===== config.mk =====
export PLATFORM = ihp-sg13g2
export DESIGN_NAME = wb_bus_arbiter_flat
export DESIGN_NICKNAME = d
export VERILOG_FILES = /design/src/rtl/wb_bus_arbiter_if.sv /design/src/rtl/wb_bus_arbiter.sv /design/src/flat_wrapper.sv
export SDC_FILE = /design/constraint.sdc
export NUM_CORES = 1
export LEC_CHECK = 0
export ABC_AREA = 0
export BUFFER_PORTS_ARGS = -buffer_cell sg13g2_buf_2
export CAP_MARGIN = 20
export CORE_MARGIN = 22
export CORE_UTILIZATION = 30
export DETAILED_ROUTE_END_ITERATION = 8
export GPL_ROUTABILITY_DRIVEN = 0
export PLACE_DENSITY = 0.81
export SETUP_SLACK_MARGIN = 0.4
export SLEW_MARGIN = 20
export SYNTH_ARGS = -nofsm -noshare
export SYNTH_HDL_FRONTEND = slang
export SYNTH_SLANG_ARGS = --single-unit

===== constraint.sdc =====
create_clock -name clk_i -period 2 [get_ports clk_i]
set_input_delay 0.2 -clock clk_i [delete_from_list [all_inputs] [get_ports clk_i]]
set_output_delay 0.2 -clock clk_i [all_outputs]
set_load 0.01 [all_outputs]

===== src/rtl/wb_bus_arbiter_if.sv =====
// Wishbone B4 classic link bundle: one instance per master port and one for the shared slave bus.
interface wb_bus_arbiter_if #(
   parameter int unsigned ADDR_W = 32
);
   logic              cyc;
   logic              stb;
   logic              we;
   logic [3:0]        sel;
   logic [ADDR_W-1:0] addr;
   logic [31:0]       dat_w;
   logic [31:0]       dat_r;
   logic              ack;
   logic              err;

   modport master (
      output cyc, stb, we, sel, addr, dat_w,
      input  dat_r, ack, err
   );

   modport slave (
      input  cyc, stb, we, sel, addr, dat_w,
      output dat_r, ack, err
   );
endinterface


===== src/rtl/wb_bus_arbiter.sv =====
// Two-master Wishbone arbiter (m0 = fetch, m1 = data) with a stalled-transfer watchdog.
// Define WB_ARB_ROUND_ROBIN_EN to break simultaneous requests by last owner instead of data priority.
module wb_bus_arbiter #(
   parameter int unsigned TIMEOUT = 16,
   parameter int unsigned ADDR_W  = 32
) (
   input  logic             clk_i,
   input  logic             rst_ni,
   wb_bus_arbiter_if.slave  m0,
   wb_bus_arbiter_if.slave  m1,
   wb_bus_arbiter_if.master wbs,
   output logic [1:0]       grant_o,
   output logic             timeout_o
);

   typedef enum logic [1:0] {StIdle, StGnt0, StGnt1} state_e;

   localparam logic [7:0] WdogLast = 8'(TIMEOUT - 1);

   state_e            state_q, state_d;
   logic [7:0]        wdog_q, wdog_d;
   logic              gnt0, gnt1;
   logic              own_cyc, own_stb, own_we;
   logic [3:0]        own_sel;
   logic [ADDR_W-1:0] own_addr;
   logic [31:0]       own_dat;
   logic              fire;
   state_e            both_pick;

`ifdef WB_ARB_ROUND_ROBIN_EN
   logic last_q, last_d;

   assign both_pick = last_q ? StGnt0 : StGnt1;

   always_comb begin
      last_d = last_q;
      if (state_q == StIdle && state_d == StGnt1) begin
         last_d = 1'b1;
      end else if (state_q == StIdle && state_d == StGnt0) begin
         last_d = 1'b0;
      end
   end

   always_ff @(posedge clk_i or negedge rst_ni) begin
      if (!rst_ni) begin
         last_q <= 1'b0;
      end else begin
         last_q <= last_d;
      end
   end
`else
   assign both_pick = StGnt1;
`endif

   assign gnt0 = (state_q == StGnt0);
   assign gnt1 = (state_q == StGnt1);

   always_comb begin
      own_cyc  = 1'b0;
      own_stb  = 1'b0;
      own_we   = 1'b0;
      own_sel  = '0;
      own_addr = '0;
      own_dat  = '0;
      if (gnt1) begin
         own_cyc  = m1.cyc;
         own_stb  = m1.stb;
         own_we   = m1.we;
         own_sel  = m1.sel;
         own_addr = m1.addr;
         own_dat  = m1.dat_w;
      end else if (gnt0) begin
         own_cyc  = m0.cyc;
         own_stb  = m0.stb;
         own_we   = m0.we;
         own_sel  = m0.sel;
         own_addr = m0.addr;
         own_dat  = m0.dat_w;
      end
   end

   always_comb begin
      state_d = state_q;
      wdog_d  = wdog_q;
      fire    = 1'b0;
      unique case (state_q)
         StIdle: begin
            wdog_d = '0;
            if (m0.cyc && m1.cyc) begin
               state_d = both_pick;
            end else if (m1.cyc) begin
               state_d = StGnt1;
            end else if (m0.cyc) begin
               state_d = StGnt0;
            end
         end
         StGnt0, StGnt1: begin
            if (wbs.ack || wbs.err) begin
               wdog_d = '0;
            end else if (own_stb) begin
               if (wdog_q == WdogLast) begin
                  fire   = 1'b1;
                  wdog_d = '0;
               end else begin
                  wdog_d = wdog_q + 8'd1;
               end
            end
            // Releasing to idle (not straight to the other master) guarantees a gap cycle.
            if (fire || !own_cyc) begin
               state_d = StIdle;
            end
         end
         default: begin
            state_d = StIdle;
            wdog_d  = '0;
         end
      endcase
   end

   always_ff @(posedge clk_i or negedge rst_ni) begin
      if (!rst_ni) begin
         state_q <= StIdle;
         wdog_q  <= '0;
      end else begin
         state_q <= state_d;
         wdog_q  <= wdog_d;
      end
   end

   // A watchdog abort withdraws the request from the slave in the same cycle it errs the master.
   assign wbs.cyc   = own_cyc & ~fire;
   assign wbs.stb   = own_stb & ~fire;
   assign wbs.we    = own_we;
   assign wbs.sel   = own_sel;
   assign wbs.addr  = own_addr;
   assign wbs.dat_w = own_dat;

   assign m0.ack   = gnt0 & wbs.ack;
   assign m0.err   = gnt0 & (wbs.err | fire);
   assign m0.dat_r = gnt0 ? wbs.dat_r : 32'd0;
   assign m1.ack   = gnt1 & wbs.ack;
   assign m1.err   = gnt1 & (wbs.err | fire);
   assign m1.dat_r = gnt1 ? wbs.dat_r : 32'd0;

   assign grant_o   = {gnt1, gnt0};
   assign timeout_o = fire;

endmodule


===== src/flat_wrapper.sv =====
// flat-port wrapper written by rule: the top's interface ports become plain ports
module wb_bus_arbiter_flat 
#(
   parameter int unsigned TIMEOUT = 16,
   parameter int unsigned ADDR_W  = 32
)
  (clk_i, rst_ni, grant_o, timeout_o, m0_cyc, m0_stb, m0_we, m0_sel, m0_addr, m0_dat_w, m0_dat_r, m0_ack, m0_err, m1_cyc, m1_stb, m1_we, m1_sel, m1_addr, m1_dat_w, m1_dat_r, m1_ack, m1_err, wbs_cyc, wbs_stb, wbs_we, wbs_sel, wbs_addr, wbs_dat_w, wbs_dat_r, wbs_ack, wbs_err);
  wb_bus_arbiter_if #(.ADDR_W(ADDR_W)) m0_i ();
  wb_bus_arbiter_if #(.ADDR_W(ADDR_W)) m1_i ();
  wb_bus_arbiter_if #(.ADDR_W(ADDR_W)) wbs_i ();
  input  logic clk_i;
  input  logic rst_ni;
  output logic [1:0] grant_o;
  output logic timeout_o;
  input wire logic [$bits(m0_i.cyc)-1:0] m0_cyc;
  input wire logic [$bits(m0_i.stb)-1:0] m0_stb;
  input wire logic [$bits(m0_i.we)-1:0] m0_we;
  input wire logic [$bits(m0_i.sel)-1:0] m0_sel;
  input wire logic [$bits(m0_i.addr)-1:0] m0_addr;
  input wire logic [$bits(m0_i.dat_w)-1:0] m0_dat_w;
  output wire logic [$bits(m0_i.dat_r)-1:0] m0_dat_r;
  output wire logic [$bits(m0_i.ack)-1:0] m0_ack;
  output wire logic [$bits(m0_i.err)-1:0] m0_err;
  input wire logic [$bits(m1_i.cyc)-1:0] m1_cyc;
  input wire logic [$bits(m1_i.stb)-1:0] m1_stb;
  input wire logic [$bits(m1_i.we)-1:0] m1_we;
  input wire logic [$bits(m1_i.sel)-1:0] m1_sel;
  input wire logic [$bits(m1_i.addr)-1:0] m1_addr;
  input wire logic [$bits(m1_i.dat_w)-1:0] m1_dat_w;
  output wire logic [$bits(m1_i.dat_r)-1:0] m1_dat_r;
  output wire logic [$bits(m1_i.ack)-1:0] m1_ack;
  output wire logic [$bits(m1_i.err)-1:0] m1_err;
  output wire logic [$bits(wbs_i.cyc)-1:0] wbs_cyc;
  output wire logic [$bits(wbs_i.stb)-1:0] wbs_stb;
  output wire logic [$bits(wbs_i.we)-1:0] wbs_we;
  output wire logic [$bits(wbs_i.sel)-1:0] wbs_sel;
  output wire logic [$bits(wbs_i.addr)-1:0] wbs_addr;
  output wire logic [$bits(wbs_i.dat_w)-1:0] wbs_dat_w;
  input wire logic [$bits(wbs_i.dat_r)-1:0] wbs_dat_r;
  input wire logic [$bits(wbs_i.ack)-1:0] wbs_ack;
  input wire logic [$bits(wbs_i.err)-1:0] wbs_err;
  assign m0_i.cyc = m0_cyc;
  assign m0_i.stb = m0_stb;
  assign m0_i.we = m0_we;
  assign m0_i.sel = m0_sel;
  assign m0_i.addr = m0_addr;
  assign m0_i.dat_w = m0_dat_w;
  assign m0_dat_r = m0_i.dat_r;
  assign m0_ack = m0_i.ack;
  assign m0_err = m0_i.err;
  assign m1_i.cyc = m1_cyc;
  assign m1_i.stb = m1_stb;
  assign m1_i.we = m1_we;
  assign m1_i.sel = m1_sel;
  assign m1_i.addr = m1_addr;
  assign m1_i.dat_w = m1_dat_w;
  assign m1_dat_r = m1_i.dat_r;
  assign m1_ack = m1_i.ack;
  assign m1_err = m1_i.err;
  assign wbs_cyc = wbs_i.cyc;
  assign wbs_stb = wbs_i.stb;
  assign wbs_we = wbs_i.we;
  assign wbs_sel = wbs_i.sel;
  assign wbs_addr = wbs_i.addr;
  assign wbs_dat_w = wbs_i.dat_w;
  assign wbs_i.dat_r = wbs_dat_r;
  assign wbs_i.ack = wbs_ack;
  assign wbs_i.err = wbs_err;
  wb_bus_arbiter #(.TIMEOUT(TIMEOUT), .ADDR_W(ADDR_W)) u_core (.clk_i(clk_i), .rst_ni(rst_ni), .m0(m0_i), .m1(m1_i), .wbs(wbs_i), .grant_o(grant_o), .timeout_o(timeout_o));
endmodule

# Word level (Yosys, flattened, before mapping)
# Index checks and enable logic that the tools add are counted.
[word_totals]
regBits = 10
in_bits = 178
output_inout_bits = 142
wordCells = 52
[classes]
addsub = 1
eq_ne = 6
muxes = 28
bitwise_logic = 8
reduce_logical = 7
[op_table]
columns = ["cell", "count"]
rows = [
  ["$mux 32", 6],
  ["$mux 8", 4],
  ["$mux 1", 11],
  ["$add 8x1->8 const B", 1],
  ["$eq 8x4->1 const B", 1],
  ["$mux 2", 4],
  ["$mux 4", 2],
  ["$and 1x1->1", 6],
  ["$ne 4x3->1 const B", 1],
  ["$pmux 2 s2", 1],
  ["$ne 3x1->1 const B", 1],
  ["$eq 2x1->1 const B", 1],
  ["$eq 2x2->1 const B", 1],
  ["$logic_not 2->1", 1],
  ["$logic_or 1x1->1", 2],
  ["$ne 2x1->1 const B", 1],
  ["$reduce_and 2->1", 1],
  ["$reduce_or 2->1", 1],
  ["$logic_and 1x1->1", 1],
  ["$logic_not 1->1", 1],
  ["$not 1->1", 1],
  ["$or 1x1->1", 1],
]

# Depth between registers and ports, before layout
[logic_depth]
depth_word = 9
mapped_depth = 6
ltp_nobuf = 4

# Worst setup path after synthesis
# OpenSTA, ideal clock, no wires.
[synth_timing]
path_kind = "flip-flop to output port"
startpoint = "register u_core.state_q[1]"
endpoint = "output m1_err"
t_arrival_ns = 0.772
required_time_ns = 1.800
slack_ns = 1.028
path_stages_with_launch = 6
path_buffers = 3
path_cell_list = "dfrbpq_1 nor2b_1 buf_2 buf_4 buf_2 nor2b_1"
[synth_via]
elab_chain_len = 9
elab_cells_between_ends = 11
classes_between = "eq/ne (2); mux (6); bitwise (2); reduce/logical (1)"
[synth_rtl]
columns = ["element", "line_no", "text"]
rows = [
  ["start, declared", "wb_bus_arbiter.sv:20", "state_e state_q, state_d;"],
  ["start signal, assigned", "wb_bus_arbiter.sv:122", "state_q <= StIdle;"],
  ["start signal, assigned", "wb_bus_arbiter.sv:125", "state_q <= state_d;"],
  ["$eq 2x1->1", "wb_bus_arbiter.sv:55, wb_bus_arbiter.sv:86", ""],
  ["$mux 1", "wb_bus_arbiter.sv:72", "end else if (gnt0) begin"],
  ["$mux 1", "wb_bus_arbiter.sv:65", "if (gnt1) begin"],
  ["$mux 1", "wb_bus_arbiter.sv:100", "end else if (own_stb) begin"],
  ["$mux 1", "wb_bus_arbiter.sv:98", "if (wbs.ack || wbs.err) begin"],
  ["$mux 1 (2 in a row)", "wb_bus_arbiter.sv:86", "unique case (state_q)"],
  ["$or 1x1->1", "wb_bus_arbiter.sv:142", "assign m1.err = gnt1 & (wbs.err | fire);"],
  ["$and 1x1->1 *", "wb_bus_arbiter.sv:142", ""],
  ["end, declared", "flat_wrapper.sv:32", "output wire logic [$bits(m1_i.err)-1:0] m1_err;"],
]
# Every way passes the cells marked *; elsewhere a longest branch is shown, timed or not. The select of a mux whose other input is x is not followed.

# Final worst setup path
[layout_timing]
startpoint = "register u_core.state_q[0]"
endpoint = "output wbs_dat_w[16]"
[layout_via]
elab_chain_len = 3
elab_cells_between_ends = 4
classes_between = "eq/ne (2); mux (2)"
[layout_rtl]
columns = ["element", "line_no", "text"]
rows = [
  ["$eq 2x1->1", "wb_bus_arbiter.sv:55", "assign gnt0 = (state_q == StGnt0);"],
  ["$mux 32", "wb_bus_arbiter.sv:72", ""],
  ["$mux 32 *", "wb_bus_arbiter.sv:65", ""],
  ["end, declared", "flat_wrapper.sv:38", "output wire logic [$bits(wbs_i.dat_w)-1:0] wbs_dat_w;"],
]
# Every way passes the cells marked *; elsewhere a longest branch is shown, timed or not.

==> key figures <==
Outcome
  – Status: complete, no violations

Finish
  – Register area: 490 um^2
  – Antenna diode count: 0
  – Share of layout cells above drive strength 1: 53.0%
  – Filler cells: 602
  – Most frequent cells in the layout: 321 x buf_2, 72 x inv_1, 71 x a22oi_1
  – Area growth from synthesis to layout: 99.3%
  – Final net count: 807
  – Area of the multi-input gates: 0.00187 mm^2
  – Most common cell after layout, fill and taps aside: buf_2

Yosys
  – Post-synth cell types: 24
  – Post-synthesis xor/xnor area fraction: 1.45%
  – Largest family of logic cells by synthesized area: compound AO/OA/AOI/OAI gates
  – Synth area leader: a22oi_1
  – Synthesized area per cell: 10.2 um^2
  – Mux share of post-synthesis cell area: 0%
  – Area share of the largest cell type after synthesis: 25.6%
  – Syn Nets: 474
  – Top post-synthesis cells by area: a22oi_1 26%, and2_1 20%, dfrbpq_1 16%
  – Register area share after synthesis: 16.3%
  – Simple-gate share of the synthesized area: 29.6%
  – Number of synthesis warnings: 1
  – Synth Register Bits: 10
  – Cell count after synthesis: 296
  – Mapped Area: 0.00301 mm^2
  – Compound-cell area share of the yosys netlist: 30.6%

Power
  – Switching Share: 32.5%
  – Leakage power: 278 nW
  – Psw: 0.278 mW
  – Clk network pwr share: 11.6%
  – Cell Pwr Density: 142 mW/mm^2
  – P_int: 0.577 mW
  – Seq pwr share: 32.3%
  – Power share of the combinational group: 56.1%
  – Final total power: 0.856 mW
  – Max IR drop VDD: 0.00191 V

CTS
  – Clk Latency, worst-skew pair: 170 ps
  – CTS root buf: buf_4
  – Clock Pin Slew Worst Setup and Hold Paths: 40 ps
  – CTS max path bufs: 2
  – Clk sinks: 10
  – CTS tree: built
  – Num CTS Buffers: 3
  – H-tree depth: 1

Floorplan
  – Die width: 144 um
  – Core area: 0.00981 mm^2
  – Starting Density: 30.7%
  – Rows: 26
  – DIE AREA: 0.0208 mm^2
  – Tap Count: 0
  – Num ports: 320
  – Die Ht: 144 um

STA
  – Final Cycle Share: 72.6%
  – Post-route setup TNS: 0 ps
  – Worst Tran Pin Value: 394 ps
  – Slew Limit Fails: 0
  – Pins over their fanout limit: 0
  – Final Hold Viols: 0
  – Achievable Freq: 689 MHz
  – Tmin final: 1450 ps
  – Max-slew headroom: 84.3%
  – Post-Route Skew: 2.06 ps
  – Final setup viols: 0
  – RSZ-0062 raised after global routing: no

Detailed routing
  – DR vias/cell: 5.04
  – DR iter-0 viols: 143
  – DRC errors left: 0
  – Average wire per standard cell: 29.7 um
  – Via count: 3162
  – Drt total wl: 18600 um
  – Routed Antenna Nets: 0
  – Pre-Repair DR Iteration Count: 4

Placed design
  – I/O Buffers: 319
  – DP HPWL: 17000 um

Setup path
  – Required @ worst endpoint: 1800 ps
  – Crit. End Element: primary output
  – Crit path DAT: 1250 ps
  – Most used cell along the critical path: buf_2
  – RR Startpoint: u_core.state_q[1]$_DFFE_PN0P_
  – Register-to-Register Setup Slack: 830 ps
  – Critical setup path kind: reg2out
  – Max incr delay on CP: 250 ps
  – CP max FO: 8
  – CP Launch Type: flip-flop
  – Worst Path Buf+Inv: 5
  – Max stage delay cell, worst path: dfrbpq_1
  – Worst reg-to-reg path cell count: 4
  – CP Cell Sequence: nor2b_2 > buf_2 > buf_4 > buf_1 > a22oi_1 > inv_1 > buf_2
  – Worst flop-to-flop path endpoint: u_core.wdog_q[6]$_DFFE_PN0P_
  – Top delay family on crit path: buffers and inverters

Hold path
  – Hold Path End: u_core.state_q[0]$_DFFE_PN0P_
  – Hold depth: 3
  – Hold path startpoint: m0_cyc
  – Hold/Removal Path Class: in2reg

GRT
  – Overall Global Routing Usage: 11.5%
  – Vias in the first global route: 3205
  – Initial antenna violation count: 0
  – First-pass GRT wire length: 25800 um
  – Largest net degree at the start of global routing: 9
  – GRT Residual Overflow: 0

Run
  – Max-cap violations: 0
[Yosys cell counts (all sizes together)]
| master | n |
|---|---|
| and2 | 67 |
| buf | 29 |
| dfrbpq | 10 |
| o21ai | 4 |
| nand2 | 3 |
| a21oi | 11 |
| and3 | 1 |
| nor2b | 5 |
| nand3b | 4 |
| nor3 | 1 |
| nand2b | 1 |
| xnor2 | 3 |
| a21o | 1 |
| nor2 | 5 |
| nor4 | 1 |
| a22oi | 71 |
| inv | 72 |
| or3 | 3 |
| nand3 | 3 |
| nand4 | 1 |
[registers in the layout (all words and copies together), names as in the netlist]
| name | cells |
|---|---|
| u_core.state_q | 2 |
| u_core.wdog_q | 8 |
[power by group through the flow]
stage,clock [mW],sequential [mW],combinational (mW)
3_3_place_gp,0,0.279,0.469
5_1_grt,0.111,0.276,0.518
3_5_place_dp,0,0.279,0.479
6_report,0.0993,0.276,0.480
2_1_floorplan,0,0.278,0.186
4_1_cts,0.103,0.276,0.481
[final cells by class]
| cell class | count | area share [%] |
|---|---|---|
| inverter | 72 | 6.53 |
| timing repair buffer | 357 | 53.5 |
| clock buffer | 3 | 0.725 |
| multi-input combinational | 185 | 31.1 |
| sequential | 10 | 8.16 |
[cell families (layout without fill, tap and decap cells)]
logic type,count (synthesis),count (layout)
buffers and inverters,101,432
AND/OR/NAND/NOR,95,95
AO/OA/AOI/OAI,87,87
flip-flops,10,10
XOR/XNOR,3,3
[metrics by stage]
| stage | cells | hold WS, ps | cell area, um^2 | util, % | setup slack, ps |
|---|---|---|---|---|---|
| after global placement | 623 | 300 | 5950 | 60.6 | 588 |
| after floorplan | 296 | 288 | 3010 | - | 1030 |
| final | 627 | 198 | 6010 | 61.2 | 548 |
| after detailed placement | 623 | 316 | 5950 | 60.6 | 574 |
| after global routing | 627 | 203 | 6010 | 61.2 | 433 |
| after CTS | 626 | 198 | 5990 | 61.1 | 469 |
[worst register-to-register path: stages (launching register included)]
cell and delay, ps:
dfrbpq_1 250, nand3b_1 290, a21o_2 260, or3_1 160
a21oi_1 80
[routing by layer]
| metal | global-route usage, % | vias up | wire [um] |
|---|---|---|---|
| Metal3 | 17.8 | 109 | 8150 |
| Metal5 | 0 | - | 0 |
| Metal2 | 29.5 | 1412 | 9820 |
| Metal4 | 0.154 | 0 | 643 |
| Metal1 | - | 1641 | - |
[worst max path at each step]
| stage | start | endpoint | slack (ps) | cells past startpoint |
|---|---|---|---|---|
| floorplan | u_core.state_q[1]$_DFFE_PN0P_ | m1_err | 1030 | 5 |
| global placement | u_core.state_q[0]$_DFFE_PN0P_ | wbs_dat_w[10] | 590 | 7 |
| detailed placement | u_core.state_q[0]$_DFFE_PN0P_ | wbs_dat_w[16] | 570 | 7 |
| CTS | u_core.state_q[0]$_DFFE_PN0P_ | wbs_dat_w[16] | 470 | 7 |
| global route | u_core.state_q[0]$_DFFE_PN0P_ | wbs_addr[22] | 430 | 7 |
| finish | u_core.state_q[0]$_DFFE_PN0P_ | wbs_dat_w[16] | 550 | 7 |
[what timing repair did]
item | in CTS | in global routing
hold buffers | 0 | 0
gates resized for setup | 1 | 1
endpoints found under the setup margin | 7 | 12
setup buffers | 0 | 1
Note: power is estimated with default switching activity, not from simulation.
